**config.mk**
```make
export PLATFORM = asap7
export DESIGN_NAME = mod_symbol_sequencer_flat
export DESIGN_NICKNAME = d
export VERILOG_FILES = /design/src/rtl/mod_seq_pkg.sv /design/src/rtl/mod_symbol_sequencer_if.sv /design/src/rtl/mod_bit_pair_assembler.sv /design/src/rtl/mod_symbol_sequencer.sv /design/src/flat_wrapper.sv
export SDC_FILE = /design/constraint.sdc
export NUM_CORES = 1
export LEC_CHECK = 0
export BUFFER_PORTS_ARGS = -buffer_cell BUFx2_ASAP7_75t_R
export CAP_MARGIN = 15
export CORE_AREA = 0.5 0.5 4.6 4.8
export CORNER = BC
export CTS_BUF_LIST = BUFx4_ASAP7_75t_R BUFx8_ASAP7_75t_R
export CTS_CLUSTER_SIZE = 10
export DETAILED_ROUTE_END_ITERATION = 12
export DIE_AREA = 0 0 5.1 5.3
export HOLD_SLACK_MARGIN = 8.0
export PLACE_DENSITY = 0.83
export RECOVER_POWER = 25
export SKIP_LAST_GASP = 1
export SYNTH_ARGS = -nofsm -noshare
export SYNTH_HDL_FRONTEND = slang
export SYNTH_HIERARCHICAL = 1
export SYNTH_MINIMUM_KEEP_SIZE = 0
export SYNTH_SLANG_ARGS = --single-unit
export TNS_END_PERCENT = 50
```
**constraint.sdc**
```tcl
# times in ps, capacitances in fF
create_clock -name clk -period 200 [get_ports clk]
set_input_delay 20 -clock clk [delete_from_list [all_inputs] [get_ports clk]]
set_output_delay 20 -clock clk [all_outputs]
set_load 2 [all_outputs]
```
**src/rtl/mod_seq_pkg.sv**
```systemverilog
// Shared types and helpers for the symbol sequencer: engine states,
// default idle select value and the pair-to-select mapping.
package mod_seq_pkg;

  typedef enum logic {
    ST_IDLE = 1'b0,
    ST_RUN  = 1'b1
  } state_t;

  localparam logic [1:0] SEL_IDLE_DEFAULT = 2'b00;

  // Map a received bit pair {b1,b0} onto the mux select pair.
  // Binary passes the pair through; Gray keeps b1 and replaces b0 with b1^b0.
  function automatic logic [1:0] sym_map(input logic [1:0] pair, input logic gray);
    logic [1:0] sel;
    if (gray) begin
      sel = {pair[1], pair[1] ^ pair[0]};
    end else begin
      sel = pair;
    end
    return sel;
  endfunction

endpackage

```
**src/rtl/mod_symbol_sequencer_if.sv**
```systemverilog
// Serial bit stream handshake into the symbol sequencer.
// master = bit source, slave = sequencer.
interface mod_symbol_sequencer_if;
  logic bit_in;
  logic bit_valid;
  logic bit_ready;

  modport master (
    output bit_in,
    output bit_valid,
    input  bit_ready
  );

  modport slave (
    input  bit_in,
    input  bit_valid,
    output bit_ready
  );
endinterface

```
**src/rtl/mod_bit_pair_assembler.sv**
```systemverilog
// Packs serial bits into 2-bit pairs (first bit = MSB) and keeps one
// completed pair in a hold register for the symbol engine.
module mod_bit_pair_assembler (
  input  logic                          clk,
  input  logic                          rst,
  input  logic                          enable,
  input  logic                          consume,
  mod_symbol_sequencer_if.slave         bit_if,
  output logic                          hold_full,
  output logic [1:0]                    hold_pair
);

  logic       asm_cnt_q,   asm_cnt_d;
  logic       first_q,     first_d;
  logic [1:0] hold_q,      hold_d;
  logic       hold_full_q, hold_full_d;
  logic       ready;
  logic       accept;

  // Only the second bit of a pair can stall, and only when the hold
  // register is full and not being emptied this very cycle.
  assign ready            = !rst && enable && !(hold_full_q && asm_cnt_q && !consume);
  assign bit_if.bit_ready = ready;
  assign accept           = bit_if.bit_valid && ready;

  assign hold_full = hold_full_q;
  assign hold_pair = hold_q;

  // Next-state for the shift stage, pair counter and hold register.
  always_comb begin
    asm_cnt_d   = asm_cnt_q;
    first_d     = first_q;
    hold_d      = hold_q;
    hold_full_d = hold_full_q;
    if (consume) begin
      hold_full_d = 1'b0;
    end
    // A completing pair refills hold even when it is consumed the same cycle.
    if (accept) begin
      if (!asm_cnt_q) begin
        first_d   = bit_if.bit_in;
        asm_cnt_d = 1'b1;
      end else begin
        hold_d      = {first_q, bit_if.bit_in};
        hold_full_d = 1'b1;
        asm_cnt_d   = 1'b0;
      end
    end
  end

  // Register update; reset drops any partial pair and the held pair.
  always_ff @(posedge clk) begin
    if (rst) begin
      asm_cnt_q   <= 1'b0;
      first_q     <= 1'b0;
      hold_q      <= 2'b00;
      hold_full_q <= 1'b0;
    end else begin
      asm_cnt_q   <= asm_cnt_d;
      first_q     <= first_d;
      hold_q      <= hold_d;
      hold_full_q <= hold_full_d;
    end
  end

endmodule

```
**src/rtl/mod_symbol_sequencer.sv**
```systemverilog
// Symbol scheduler for the modulator's 4:1 select mux: holds each 2-bit
// symbol on {sel1,sel0} for SYM_CYCLES clocks, back-to-back while data lasts.
module mod_symbol_sequencer
  import mod_seq_pkg::*;
#(
  parameter int          SYM_CYCLES = 4,
  parameter logic [1:0]  IDLE_SEL   = SEL_IDLE_DEFAULT,
  parameter bit          MAP_GRAY   = 1'b0,
  parameter int          CNT_W      = $clog2(SYM_CYCLES)
) (
  input  logic                  clk,
  input  logic                  rst,
  input  logic                  enable,
  mod_symbol_sequencer_if.slave bit_if,
  output logic                  sel1,
  output logic                  sel0,
  output logic                  sym_active,
  output logic                  sym_strobe,
  output logic                  underrun
);

  state_t             state_q, state_d;
  logic [CNT_W-1:0]   cnt_q,   cnt_d;
  logic [1:0]         sel_q,   sel_d;
  logic               active_q, active_d;
  logic               strobe_q, strobe_d;
  logic               underrun_q, underrun_d;
  logic               consume;
  logic               hold_full;
  logic [1:0]         hold_pair;

  mod_bit_pair_assembler u_asm (
    .clk       (clk),
    .rst       (rst),
    .enable    (enable),
    .consume   (consume),
    .bit_if    (bit_if),
    .hold_full (hold_full),
    .hold_pair (hold_pair)
  );

  // Engine next-state: load from hold when idle or at terminal count,
  // otherwise count down and fall back to idle when the symbol ends.
  always_comb begin
    state_d    = state_q;
    cnt_d      = cnt_q;
    sel_d      = sel_q;
    active_d   = active_q;
    strobe_d   = 1'b0;
    underrun_d = 1'b0;
    consume    = 1'b0;
    unique case (state_q)
      ST_IDLE: begin
        sel_d    = IDLE_SEL;
        active_d = 1'b0;
        if (enable && hold_full) begin
          consume  = 1'b1;
          sel_d    = sym_map(hold_pair, MAP_GRAY);
          cnt_d    = CNT_W'(SYM_CYCLES - 1);
          strobe_d = 1'b1;
          active_d = 1'b1;
          state_d  = ST_RUN;
        end
      end
      ST_RUN: begin
        if (cnt_q != '0) begin
          cnt_d = cnt_q - CNT_W'(1);
        end else if (enable && hold_full) begin
          consume  = 1'b1;
          sel_d    = sym_map(hold_pair, MAP_GRAY);
          cnt_d    = CNT_W'(SYM_CYCLES - 1);
          strobe_d = 1'b1;
          active_d = 1'b1;
        end else begin
          // Stopping because enable fell is not an underrun.
          sel_d      = IDLE_SEL;
          active_d   = 1'b0;
          underrun_d = enable;
          state_d    = ST_IDLE;
        end
      end
      default: begin
        state_d  = ST_IDLE;
        sel_d    = IDLE_SEL;
        active_d = 1'b0;
      end
    endcase
  end

  // State, counter and registered outputs.
  always_ff @(posedge clk) begin
    if (rst) begin
      state_q    <= ST_IDLE;
      cnt_q      <= '0;
      sel_q      <= IDLE_SEL;
      active_q   <= 1'b0;
      strobe_q   <= 1'b0;
      underrun_q <= 1'b0;
    end else begin
      state_q    <= state_d;
      cnt_q      <= cnt_d;
      sel_q      <= sel_d;
      active_q   <= active_d;
      strobe_q   <= strobe_d;
      underrun_q <= underrun_d;
    end
  end

  assign {sel1, sel0} = sel_q;
  assign sym_active   = active_q;
  assign sym_strobe   = strobe_q;
  assign underrun     = underrun_q;

endmodule
```
**src/flat_wrapper.sv**
```systemverilog
// flat-port wrapper written by rule: the top's interface ports become plain ports
module mod_symbol_sequencer_flat import mod_seq_pkg::*;
#(
  parameter int          SYM_CYCLES = 4,
  parameter logic [1:0]  IDLE_SEL   = SEL_IDLE_DEFAULT,
  parameter bit          MAP_GRAY   = 1'b0,
  parameter int          CNT_W      = $clog2(SYM_CYCLES)
)
  (clk, rst, enable, sel1, sel0, sym_active, sym_strobe, underrun, bit_if_bit_in, bit_if_bit_valid, bit_if_bit_ready);
  mod_symbol_sequencer_if bit_if_i ();
  input  logic clk;
  input  logic rst;
  input  logic enable;
  output logic sel1;
  output logic sel0;
  output logic sym_active;
  output logic sym_strobe;
  output logic underrun;
  input wire logic [$bits(bit_if_i.bit_in)-1:0] bit_if_bit_in;
  input wire logic [$bits(bit_if_i.bit_valid)-1:0] bit_if_bit_valid;
  output wire logic [$bits(bit_if_i.bit_ready)-1:0] bit_if_bit_ready;
  assign bit_if_i.bit_in = bit_if_bit_in;
  assign bit_if_i.bit_valid = bit_if_bit_valid;
  assign bit_if_bit_ready = bit_if_i.bit_ready;
  mod_symbol_sequencer #(.SYM_CYCLES(SYM_CYCLES), .IDLE_SEL(IDLE_SEL), .MAP_GRAY(MAP_GRAY), .CNT_W(CNT_W)) u_core (.clk(clk), .rst(rst), .enable(enable), .bit_if(bit_if_i), .sel1(sel1), .sel0(sel0), .sym_active(sym_active), .sym_strobe(sym_strobe), .underrun(underrun));
endmodule
```
**Yosys cells after proc, flatten, opt, wreduce, memory -nomap -nowiden**

Index checks and enable logic that the tools add are counted.

- Register bits after elaboration: 13
- Output and inout bits: 6
- Word-level logic and storage cells: 44
- Bits of input ports: 5

- Reductions and logical operators: 13
- Bitwise logic cells: 2
- Equality and inequality tests: 1
- $add $sub $neg: 1
- Multiplexer cells: 17

Operators with widths:

| operator | count |
|---|---|
| 2-to-1 mux 1 bit | 8 |
| 2-to-1 mux 2 bit | 4 |
| one-hot mux 2 bit (2 select lines) | 2 |
| logical AND 1 bit | 6 |
| one-hot mux 1 bit (2 select lines) | 3 |
| AND reduction 2 bit | 2 |
| OR reduction 4 bit | 1 |
| logical NOT 1 bit | 3 |
| != test 2 bit (second input constant) | 1 |
| inverter 1 bit | 2 |
| nonzero test 2 bit | 1 |
| subtractor 2 x 1 -> 2 bit (second input constant) | 1 |

**Depth between registers and ports, before layout**

Gate-level depths: netlist of run 1.

- Depth in word-level cells: 10
- Depth in mapped cells: 6
- Mapped depth without buffers: 6

**Hierarchy**

Netlist of run 1, hierarchy kept.

By module, submodules not included:

| module | area an instance (um2) | instances | cells an instance |
|---|---|---|---|
| mod_symbol_sequencer | 5.088 | 1 | 37 |
| mod_bit_pair_assembler | 3.251 | 1 | 27 |

**Worst setup path after synthesis of run 1**

No wires, ideal clock.

- Path type: register to register
- From: reg u_core.u_asm.hold_full_q (netlist: u_core/u_asm/hold_full)
- To: reg u_core.u_asm.hold_q[0] (netlist: u_core/u_asm/hold_pair[0])
- Arrival: 149.4 ps
- Clock period less this slack: 164.6 ps
- Stages on the path, launching flop included: 7
- Setup slack: 35.4 ps
- Library setup time: 15.2 ps
- Path through: DFFHQNx1 -> INVx1 -> NAND2x1 -> NOR2x1 -> OA211x2 -> NAND2x1 -> OA211x2

- Longest elaborated chain between the ends: 10
- Elaborated cells between the ends (all ways): 11
- Those cells by class: mux: 3; reduce/logical: 8

RTL lines:

| what | RTL line | RTL |
|---|---|---|
| from (decl) | mod_bit_pair_assembler.sv:16 | `logic hold_full_q, hold_full_d;` |
| from (signal assigned) | mod_bit_pair_assembler.sv:62 | `hold_full_q <= hold_full_d;` |
| logical AND 1 bit * | mod_symbol_sequencer.sv:56, mod_symbol_sequencer.sv:68 |  |
| 2-to-1 mux 1 bit * | mod_symbol_sequencer.sv:56, mod_symbol_sequencer.sv:68 |  |
| 2-to-1 mux 1 bit | mod_symbol_sequencer.sv:66 | `if (cnt_q != '0) begin` |
| one-hot mux 1 bit (2 select lines) * | mod_symbol_sequencer.sv:52 | `unique case (state_q)` |
| named net u_core.consume | mod_symbol_sequencer.sv:28 | `logic consume;` |
| logical NOT 1 bit * | mod_bit_pair_assembler.sv:22 | `assign ready = !rst && enable && !(hold_full_q && asm_cnt_q && !consume);` |
| logical AND 1 bit * | mod_bit_pair_assembler.sv:22 |  |
| logical NOT 1 bit * | mod_bit_pair_assembler.sv:22 |  |
| logical AND 1 bit * | mod_bit_pair_assembler.sv:22 |  |
| logical AND 1 bit * | mod_bit_pair_assembler.sv:24 | `assign accept = bit_if.bit_valid && ready;` |
| AND reduction 2 bit (no source line) * | n/a |  |
| to (signal assigned) | mod_bit_pair_assembler.sv:61 | `hold_q <= hold_d;` |
| to (decl) | mod_bit_pair_assembler.sv:15 | `logic [1:0] hold_q, hold_d;` |

The timed path passes the listed nets; every way through them passes the cells marked *.
A chain may end at the register's enable or synchronous reset.

**Worst setup path in the final report of run 1**

- From: reg u_core.state_q
- To: out bit_if_bit_ready

- Longest elaborated chain between the ends: 6

RTL lines:

| what | RTL line | RTL |
|---|---|---|
| from (decl) | mod_symbol_sequencer.sv:22 | `state_t state_q, state_d;` |
| from (signal assigned) | mod_symbol_sequencer.sv:100 | `state_q <= state_d;` |
| inverter 1 bit | mod_symbol_sequencer.sv:52 |  |
| one-hot mux 1 bit (2 select lines) * | mod_symbol_sequencer.sv:52 |  |
| named net u_core.consume | mod_symbol_sequencer.sv:28 |  |
| logical NOT 1 bit * | mod_bit_pair_assembler.sv:22 |  |
| logical AND 1 bit * | mod_bit_pair_assembler.sv:22 |  |
| logical NOT 1 bit * | mod_bit_pair_assembler.sv:22 |  |
| logical AND 1 bit * | mod_bit_pair_assembler.sv:22 |  |
| to (decl) | flat_wrapper.sv:21 | `output wire logic [$bits(bit_if_i.bit_ready)-1:0] bit_if_bit_ready;` |

Marked as above.

==> results of run 1 <==
logic make-up (layout without fill, tap and decap cells):
group,after synthesis,count (layout),share of synthesized area [%]
simple gates,18,18,22.2
compound gates,17,17,22.7
buf+inv,16,36,9.62
flops,13,13,45.5
critical path, delay by kind of cell, from the launching register on:
kind,cells,cell delay (ps)
buffers and inverters,1,16
AND/OR/NAND/NOR,2,32
AO/OA/AOI/OAI,2,43
flip-flops,1,46
power breakdown:
| part | total [uW] | internal, uW | switching (uW) | leakage, uW |
|---|---|---|---|---|
| registers | 102 | 101 | 1.36 | 0.00214 |
| logic | 17.0 | 8.44 | 8.55 | 0.00425 |
| clock network | 79.5 | 47.5 | 31.9 | 0.000304 |
path summary, 6_finish.rpt:
| path | slack [ps] | endpoint | cells after the start | startpoint |
|---|---|---|---|---|
| worst max-delay path | 6 | bit_if_bit_ready | 5 | u_core/state_q |
| worst min-delay path | 9 | u_core/state_q | 3 | rst |
| worst max register to register | 49 | u_core/u_asm/hold_pair[0] | 5 | u_core/state_q |
| worst min register to register | 52 | u_core/u_asm/hold_pair[1] | 2 | u_core/u_asm/first_q |
cell usage in the layout, fill, tap and decap left out:
cell	n
AOI21x1	3
BUFx4	4
OA211x2	6
BUFx2	14
AO21x1	3
OA21x2	2
BUFx3	3
INVx2	1
NAND2x1	3
AO21x2	2
INVx1	14
AOI211x1	1
NAND3x1	1
DFFHQNx1	13
OR2x6	1
AND3x1	3
AND2x2	2
NOR2x1	3
OR2x2	1
AND4x2	4
area by class of cell:
class	instances	area (um2)
multi-input combinational	35	3.75
tap	30	0.875
clock buffer	4	0.408
fill	90	5.63
sequential	13	3.79
timing repair buffer	17	1.28
inverter	15	0.671
registers in the layout (all words and copies together), names as in the netlist:
register                flops
u_core/sel_q                2
u_core/u_asm/first_q        1
u_core/u_asm/hold_pair      2
u_core/sym_strobe           1
u_core/cnt_q                2
u_core/u_asm/asm_cnt_q      1
u_core/underrun             1
u_core/u_asm/hold_full      1
u_core/sym_active           1
u_core/state_q              1
stage by stage:
step	hold slack [ps]	worst slack (ps)	std cells	utilization [%]	area, um2
finish	8.62	6.18	114	65.7	10.8
global route	9.50	3.53	114	65.7	10.8
CTS	8.61	2.14	112	64.7	10.6
detailed placement	36.8	28.0	104	60.3	9.89
global placement	36.6	31.3	104	60.3	9.89
floorplan	14.7	35.4	64	-	8.34
routing by layer:
layer | GRT usage, % | vias to the layer above | wire (um)
M1 | - | 251 | -
M2 | 14.0 | 303 | 49
M3 | 11.1 | 24 | 57
M4 | 2.30 | 15 | 8
M5 | 5.16 | 0 | 8
M6 | 0 | 0 | 0
M7 | 0 | - | 0
repair_timing:
| item | CTS | global route |
|---|---|---|
| setup buffers | 1 | 2 |
| hold endpoints to repair | 4 | 0 |
| setup endpoints to repair | 1 | 1 |
| pin swaps | 1 | 1 |
| resized for setup | 1 | 0 |
| hold buffers | 3 | 0 |
==> reports/metrics.yaml, run 1 <==
sta:
  relSlewSlack_pct: 90.1
  hold_viol: 0
  max_freq_mhz: 5160
  tns_ps: 0
  finalCritPeriodShare_pct: 96.9
  setup_violations: 0
  fin_skew_ps: 1.27
  tightest_slew_ps: 31.8
  timing.final.crit_period_ps: 194
  finalMaxSlewViolations: 0
  rsz0062_at_grt: "no"
synthesis:
  synth_flop_cell: "DFFHQNx1"
  synth_top_area_share_pct: 45.5
  synth_top_area_cell: "DFFHQNx1"
  synth_nets: 69
  ys_warn_count: 34
  ys_seq_elements: 13
  netlist_area_um2: 8.34
  synth_area_per_cell_um2: 0.130
  synth_cell_types: 17
  ys_seq_area_share_pct: 45.5
  netlist_instances: 64
  synthTopCellsByCount: "15 x INVx1, 13 x DFFHQNx1, 6 x OA211x2"
  synth.area.top_cells: "DFFHQNx1 45%, OA211x2 8.4%, INVx1 7.9%"
  synthArstFlopShare_pct: 0
  synth_most_common_cell: "INVx1"
floorplan:
  die_area_um2: 27.0
  fp.dieH_um: 5.30
  die_w_um: 5.10
  coreArea_um2: 16.4
  start_util_pct: 50.8
  rows: 15
  io_pins: 11
flow_run:
  cap_violations: 0
power_and_ir_drop:
  leakagePower_uw: 0.00670
  powerDensity_nw_per_um2: 18400
  report.power.total_uw: 199
  vdd_drop_max_v: 0.00500
global_route:
  grt_usage_pct: 6.52
  grt_pass1_vias: 552
  grt_pass1_wl_um: 201
  grt_max_degree: 10
  overflow: 0
route:
  wl_per_cell_um: 1.08
  drtPass1Iterations: 2
  drc_errors: 0
  viasPerCell: 5.20
  vias: 593
  dr.first_iter.drc_count: 2
  ant_nets: 0
  routed_wirelength_um: 123
final_layout:
  areaGrowthSynthToFinish_pct: 29.2
  fin_nets: 90
  drive_above_1_share_pct: 47.6
  antenna_cells: 0
placed_design:
  numPortBuffers: 10
  gp_congestion: 0.483
  dpl.hpwl_um: 96.3
worst_setup_path:
  cp_cell_sequence: "AOI21x1, NOR2x1, OR2x2, OA211x2, BUFx2"
  cp_data_arrival_time_ps: 174
  required_ps: 180
  crit_type: "reg -> out"
  max_stage_delay_ps: 46
  worstSetupStartpointType: "flip-flop"
  end_kind: "output pin"
  slowest_stage: "DFFHQNx1"
  critPathMaxFanout: 4
clock_network:
  htreeDepth: 1
  clock_latency_ps: 36
  numCtsBuffers: 3
  cts_tree: "done"
  cts_root_buffer: "BUFx4"
  path_clk_slew_ps: 12
  cts.sinks: 13
  clockBufferDepth: 2
hold_path:
  min_path_type: "in -> reg"
status:
  outcome: "finished clean"
Power figures use the tool's default switching activity.
==> run 2: changes to the inputs <==
--- a/config.mk
+++ b/config.mk
@@ -5,6 +5,7 @@
 export SDC_FILE = /design/constraint.sdc
 export NUM_CORES = 1
 export LEC_CHECK = 0
+export ABC_AREA = 0
 export BUFFER_PORTS_ARGS = -buffer_cell BUFx2_ASAP7_75t_R
 export CAP_MARGIN = 15
 export CORE_AREA = 0.5 0.5 4.6 4.8
@@ -14,7 +15,7 @@
 export DETAILED_ROUTE_END_ITERATION = 12
 export DIE_AREA = 0 0 5.1 5.3
 export HOLD_SLACK_MARGIN = 8.0
-export PLACE_DENSITY = 0.83
+export PLACE_DENSITY = 0.77
 export RECOVER_POWER = 25
 export SKIP_LAST_GASP = 1
 export SYNTH_ARGS = -nofsm -noshare
==> run 2 against run 1 <==
Compared with the run above:
- sequential power is essentially flat
- global-route usage grew 0.51 points
- worst setup slack lost 2.2 ps
- routed wire length grew 5.7%
- sequential share of layout area grew 0.38 points
- largest power group unchanged
- first-iteration DRC count shrank 100%
- critical path type unchanged
- worst hold slack gained 0.18 ps
- clock skew is essentially flat
- via count grew 0.67%
- combinational power is essentially flat
- non-clock buffer count shrank 2
- fmax shrank 1.1%
==> reports/metrics.yaml, run 2 (synthesized netlist as in run 1, its figures left out) <==
global_route:
  grt_pass1_vias: 548
  grt_max_degree: 10
  overflow: 0
  grt_pass1_wl_um: 220
  grt_usage_pct: 7.03
final_layout:
  final_cell_mix: "14 x BUFx2, 14 x INVx1, 13 x DFFHQNx1"
  areaGrowthSynthToFinish_pct: 27.8
  fin_nets: 88
  antenna_cells: 0
  drive_above_1_share_pct: 47.6
  multi_input_area_um2: 3.81
  seq_area_um2: 3.79
  fin_cells: 112
  utilization_pct: 65.0
  n_fill_cell: 88
worst_setup_path:
  slowest_stage: "DFFHQNx1"
  crit_type: "reg -> out"
  critPathTopFamily: "flip-flops"
  cp_data_arrival_time_ps: 176
  reg2reg_slack_ps: 46
  critPathMaxFanout: 5
  worstSetupStartpointType: "flip-flop"
  worstSetupStartpoint: "u_core/u_asm/hold_full"
  crit-reg2reg-launch: "u_core/state_q"
  end_kind: "output pin"
  cp_cell_sequence: "INVx2, NAND2x2, NOR2x1, OR2x2, OA211x2, BUFx2"
  critPathBufInv: 2
  max_stage_delay_ps: 44
  required_ps: 180
floorplan:
  start_util_pct: 50.8
  die_w_um: 5.10
  die_area_um2: 27.0
  io_pins: 11
  coreArea_um2: 16.4
  fp.dieH_um: 5.30
  rows: 15
clock_network:
  clock_latency_ps: 36
  cts_root_buffer: "BUFx4"
  clockBufferDepth: 2
  numCtsBuffers: 3
  path_clk_slew_ps: 13
  cts_tree: "done"
  cts.sinks: 13
  htreeDepth: 1
route:
  ant_nets: 0
  drtPass1Iterations: 1
  dr.first_iter.drc_count: 0
  vias: 597
  wl_per_cell_um: 1.16
  wl_m3_um: 64
  wl_m2_um: 49
  wl_m4_um: 12
  routed_wirelength_um: 130
  drc_errors: 0
  viasPerCell: 5.33
sta:
  tightest_slew_ps: 32.3
  fin_skew_ps: 1.23
  finalCritPeriodShare_pct: 98.0
  setup_violations: 0
  max_freq_mhz: 5100
  finalMaxSlewViolations: 0
  timing.final.crit_period_ps: 196
  tns_ps: 0
  hold_viol: 0
  rsz0062_at_grt: "no"
  relSlewSlack_pct: 89.9
power_and_ir_drop:
  powerDensity_nw_per_um2: 18700
  vdd_drop_max_v: 0.00400
  report.power.total_uw: 199
  leakagePower_uw: 0.00656
placed_design:
  dpl.hpwl_um: 96.1
  gp_congestion: 0.485
  dp_cells: 104
  numPortBuffers: 10
status:
  outcome: "finished clean"
hold_path:
  min_path_type: "in -> reg"
  hold_start: "rst"
flow_run:
  cap_violations: 0
## run 2: changes by cell type in the layout (fill, tap and decap cells not counted), sizes merged
cell | before | now
BUF | 21 | 19
## run 2: report_power, final
| group | total [uW] | internal [uW] | leakage, uW | switching [uW] |
|---|---|---|---|---|
| registers | 102 | 101 | 0.00214 | 1.40 |
| clock network | 79.5 | 47.6 | 0.000304 | 31.9 |
| logic | 17.2 | 8.30 | 0.00412 | 8.85 |
## run 2: what timing repair did
item,4_1_cts,5_1_grt
setup endpoints to repair,1,1
setup buffers,1,0
gates resized for setup,1,1
pin swaps,1,0
hold buffers,3,0
hold endpoints to repair,4,0
## run 2: final timing paths
| path | to | cells after the start |
|---|---|---|
| worst min-delay path | u_core/state_q | 3 |
| worst max register to register | u_core/u_asm/hold_pair[0] | 5 |
| worst max-delay path | bit_if_bit_ready | 6 |
| worst min register to register | u_core/u_asm/first_q | 2 |
## run 2: per-stage QoR
stage                     hold WS, ps  setup slack, ps  instance area [um2]
after global placement           36.8             30.9                 9.89
final                            8.80             3.98                 10.7
after detailed placement         36.7             28.8                 9.89
after CTS                        9.12             3.50                 10.6
after global routing             9.45           0.0744                 10.7
after floorplan                  14.7             35.4                 8.34
## run 2: final cells by class
type                       count  share of cell area [%]
multi-input combinational     35                    35.7
sequential                    13                    35.6
timing repair buffer          15                    10.4
tap                           30                    8.21
inverter                      15                    6.29
clock buffer                   4                    3.83
## run 2: worst min-delay path: cells and delay by family
kind | cells | cell delay, ps
buffers and inverters | 2 | 28
AO/OA/AOI/OAI | 1 | 7
## run 2: metal layers
metal	vias to the layer above	global-route usage (%)	part of all wire, %
M1	247	-	-
M2	313	16.0	38
M3	27	12.7	49
M4	10	3.36	9.2
M5	0	2.83	3.1
M6	0	0	0
M7	-	0	0
==> run 3: changes to the inputs <==
--- a/config.mk
+++ b/config.mk
@@ -5,17 +5,17 @@
 export SDC_FILE = /design/constraint.sdc
 export NUM_CORES = 1
 export LEC_CHECK = 0
-export ABC_AREA = 0
+export ABC_AREA = 1
 export BUFFER_PORTS_ARGS = -buffer_cell BUFx2_ASAP7_75t_R
 export CAP_MARGIN = 15
-export CORE_AREA = 0.5 0.5 4.6 4.8
+export CORE_MARGIN = 0.5
+export CORE_UTILIZATION = 55
 export CORNER = BC
 export CTS_BUF_LIST = BUFx4_ASAP7_75t_R BUFx8_ASAP7_75t_R
 export CTS_CLUSTER_SIZE = 10
 export DETAILED_ROUTE_END_ITERATION = 12
-export DIE_AREA = 0 0 5.1 5.3
 export HOLD_SLACK_MARGIN = 8.0
-export PLACE_DENSITY = 0.77
+export PLACE_DENSITY = 0.8
 export RECOVER_POWER = 25
 export SKIP_LAST_GASP = 1
 export SYNTH_ARGS = -nofsm -noshare
==> run 3 against run 2 <==
Compared with the run above:
- core utilization rose by 8.1 points
- first-iteration DRC count increased by 10
- routed wire length down 1.5%
- global-route usage is 0.71 points lower
- synthesized cell count grew 31%
- largest power group unchanged
==> reports/metrics.yaml, run 3 <==
floorplan:
  start_util_pct: 58.8
  io_pins: 11
  fp.dieH_um: 5.27
  die_area_um2: 27.8
  coreArea_um2: 17.1
  die_w_um: 5.27
  rows: 15
synthesis:
  synth_top_area_cell: "DFFHQNx1"
  synth_top_area_share_pct: 37.8
  synthTopCellsByCount: "19 x INVx1, 13 x DFFHQNx1, 12 x NAND2x1"
  ys_seq_elements: 13
  synth_area_per_cell_um2: 0.119
  netlist_area_um2: 10.0
  ys_seq_area_share_pct: 37.8
  ys_warn_count: 34
  synth_most_common_cell: "INVx1"
  synth_cell_types: 17
  synth_flop_cell: "DFFHQNx1"
  netlist_instances: 84
  synthArstFlopShare_pct: 0
  synth_nets: 89
  synth.area.top_cells: "DFFHQNx1 38%, AOI21x1 10%, NAND2x1 10%"
clock_network:
  htreeDepth: 1
  clock_latency_ps: 37
  cts_root_buffer: "BUFx4"
  numCtsBuffers: 3
  path_clk_slew_ps: 13
  cts.sinks: 13
  cts_tree: "done"
  clockBufferDepth: 2
worst_setup_path:
  required_ps: 180
  critPathMaxFanout: 4
  crit_type: "reg -> out"
  end_kind: "output pin"
  reg2reg_depth: 8
  cp_data_arrival_time_ps: 174
  worstSetupStartpointType: "flip-flop"
sta:
  hold_viol: 0
  rsz0062_at_grt: "no"
  finalMaxSlewViolations: 0
  max_freq_mhz: 5150
  setup_violations: 0
  relSlewSlack_pct: 82.4
  tightest_slew_ps: 56.3
  tns_ps: 0
  timing.final.crit_period_ps: 194
  finalCritPeriodShare_pct: 97.0
  fin_ws_ps: 5.96
  fin_skew_ps: 1.76
global_route:
  grt_max_degree: 14
  grt_usage_pct: 6.32
  overflow: 0
  grt_pass1_wl_um: 216
  grt_pass1_vias: 585
flow_run:
  cap_violations: 0
placed_design:
  numPortBuffers: 10
  dp_slack_ps: 27.0
  dpl.hpwl_um: 102
  gp_congestion: 0.517
hold_path:
  whs_path_depth: 4
  min_path_type: "in -> reg"
route:
  dr.first_iter.drc_count: 10
  drtPass1Iterations: 3
  routed_wirelength_um: 128
  viasPerCell: 4.80
  wl_per_cell_um: 0.955
  vias: 643
  ant_nets: 0
  drc_errors: 0
final_layout:
  final_cell_mix: "19 x INVx1, 13 x BUFx2, 13 x DFFHQNx1"
  fin_nets: 110
  drive_above_1_share_pct: 35.6
  antenna_cells: 0
  multi_input_area_um2: 4.77
  areaGrowthSynthToFinish_pct: 24.3
  final_common_cell: "INVx1"
  n_fill_cell: 104
  utilization_pct: 73.1
  seq_area_um2: 3.79
status:
  outcome: "finished clean"
power_and_ir_drop:
  vdd_drop_max_v: 0.00526
  powerDensity_nw_per_um2: 15900
  leakagePower_uw: 0.00777
  report.power.total_uw: 198
-- run 3: cell count changes after synthesis, moves of 3 or more --
cell | before | now
NAND2x1 | 3 | 12
AOI21x1 | 3 | 9
OA211x2 | 6 | 0
OAI21x1 | 0 | 5
INVx1 | 15 | 19
INVx2 | 0 | 4
NOR2x1 | 3 | 7
AND3x1 | 3 | 0
AND4x2 | 4 | 1
AO21x1 | 3 | 0
-- run 3: final timing paths --
| kind | end | from | slack, ps |
|---|---|---|---|
| worst max-delay path | bit_if_bit_ready | u_core/u_asm/hold_full | 6 |
| worst min-delay path | u_core/u_asm/first_q | bit_if_bit_in | 10 |
| worst max register to register | u_core/u_asm/hold_pair[0] | u_core/u_asm/hold_full | 41 |
| worst min register to register | u_core/u_asm/first_q | u_core/u_asm/first_q | 37 |
-- run 3: logic make-up (layout without fill, tap and decap cells) --
group | Yosys count | in the layout | share of synthesized area, %
and+or+nand+nor | 30 | 30 | 30.7
AOI/OAI and AO/OA | 14 | 14 | 16.3
DFF | 13 | 13 | 37.8
buffers and inverters | 27 | 47 | 15.3
-- run 3: through the flow --
stage               cells  hold WS [ps]  area, um2
global placement      123          36.4       11.4
global route          134          11.3       12.5
CTS                   132          9.98       12.3
floorplan              84          20.1       10.0
detailed placement    123          37.2       11.4
finish                134          10.2       12.5
-- run 3: report_power, final --
part           internal, uW  switching [uW]
Clock                  47.6            32.5
Combinational          6.35            10.5
Sequential             99.8            1.21
-- run 3: critical path, cell delays in order, from the launching register on --
cell	delay, ps
DFFHQNx1	47
INVx2	11
NAND2x2	12
NOR2x2	13
NOR2x2	12
NAND2x1	10
AND2x2	17
BUFx2	14
-- run 3: final cells by class --
cell class | instances | area share (%)
Multi-Input combinational cell | 44 | 38.2
Sequential cell | 13 | 30.4
Timing Repair Buffer | 19 | 11.8
Inverter | 24 | 9.24
Tap cell | 30 | 7.02
Clock buffer | 4 | 3.27
-- run 3: repair_timing --
| item | CTS | global route |
|---|---|---|
| hold buffers | 3 | 0 |
| hold endpoints to repair | 8 | 0 |
| resized for setup | 1 | 1 |
| setup buffers | 2 | 2 |
| endpoints found under the setup margin | 1 | 1 |
| pin swaps | 2 | 1 |
-- run 3: layer usage --
| layer | routed length, um | GRT usage (%) |
|---|---|---|
| M7 | 0 | 0 |
| M4 | 6 | 2.63 |
| M3 | 63 | 11.3 |
| M2 | 54 | 14.1 |
| M6 | 0 | 0 |
| M5 | 4 | 3.36 |
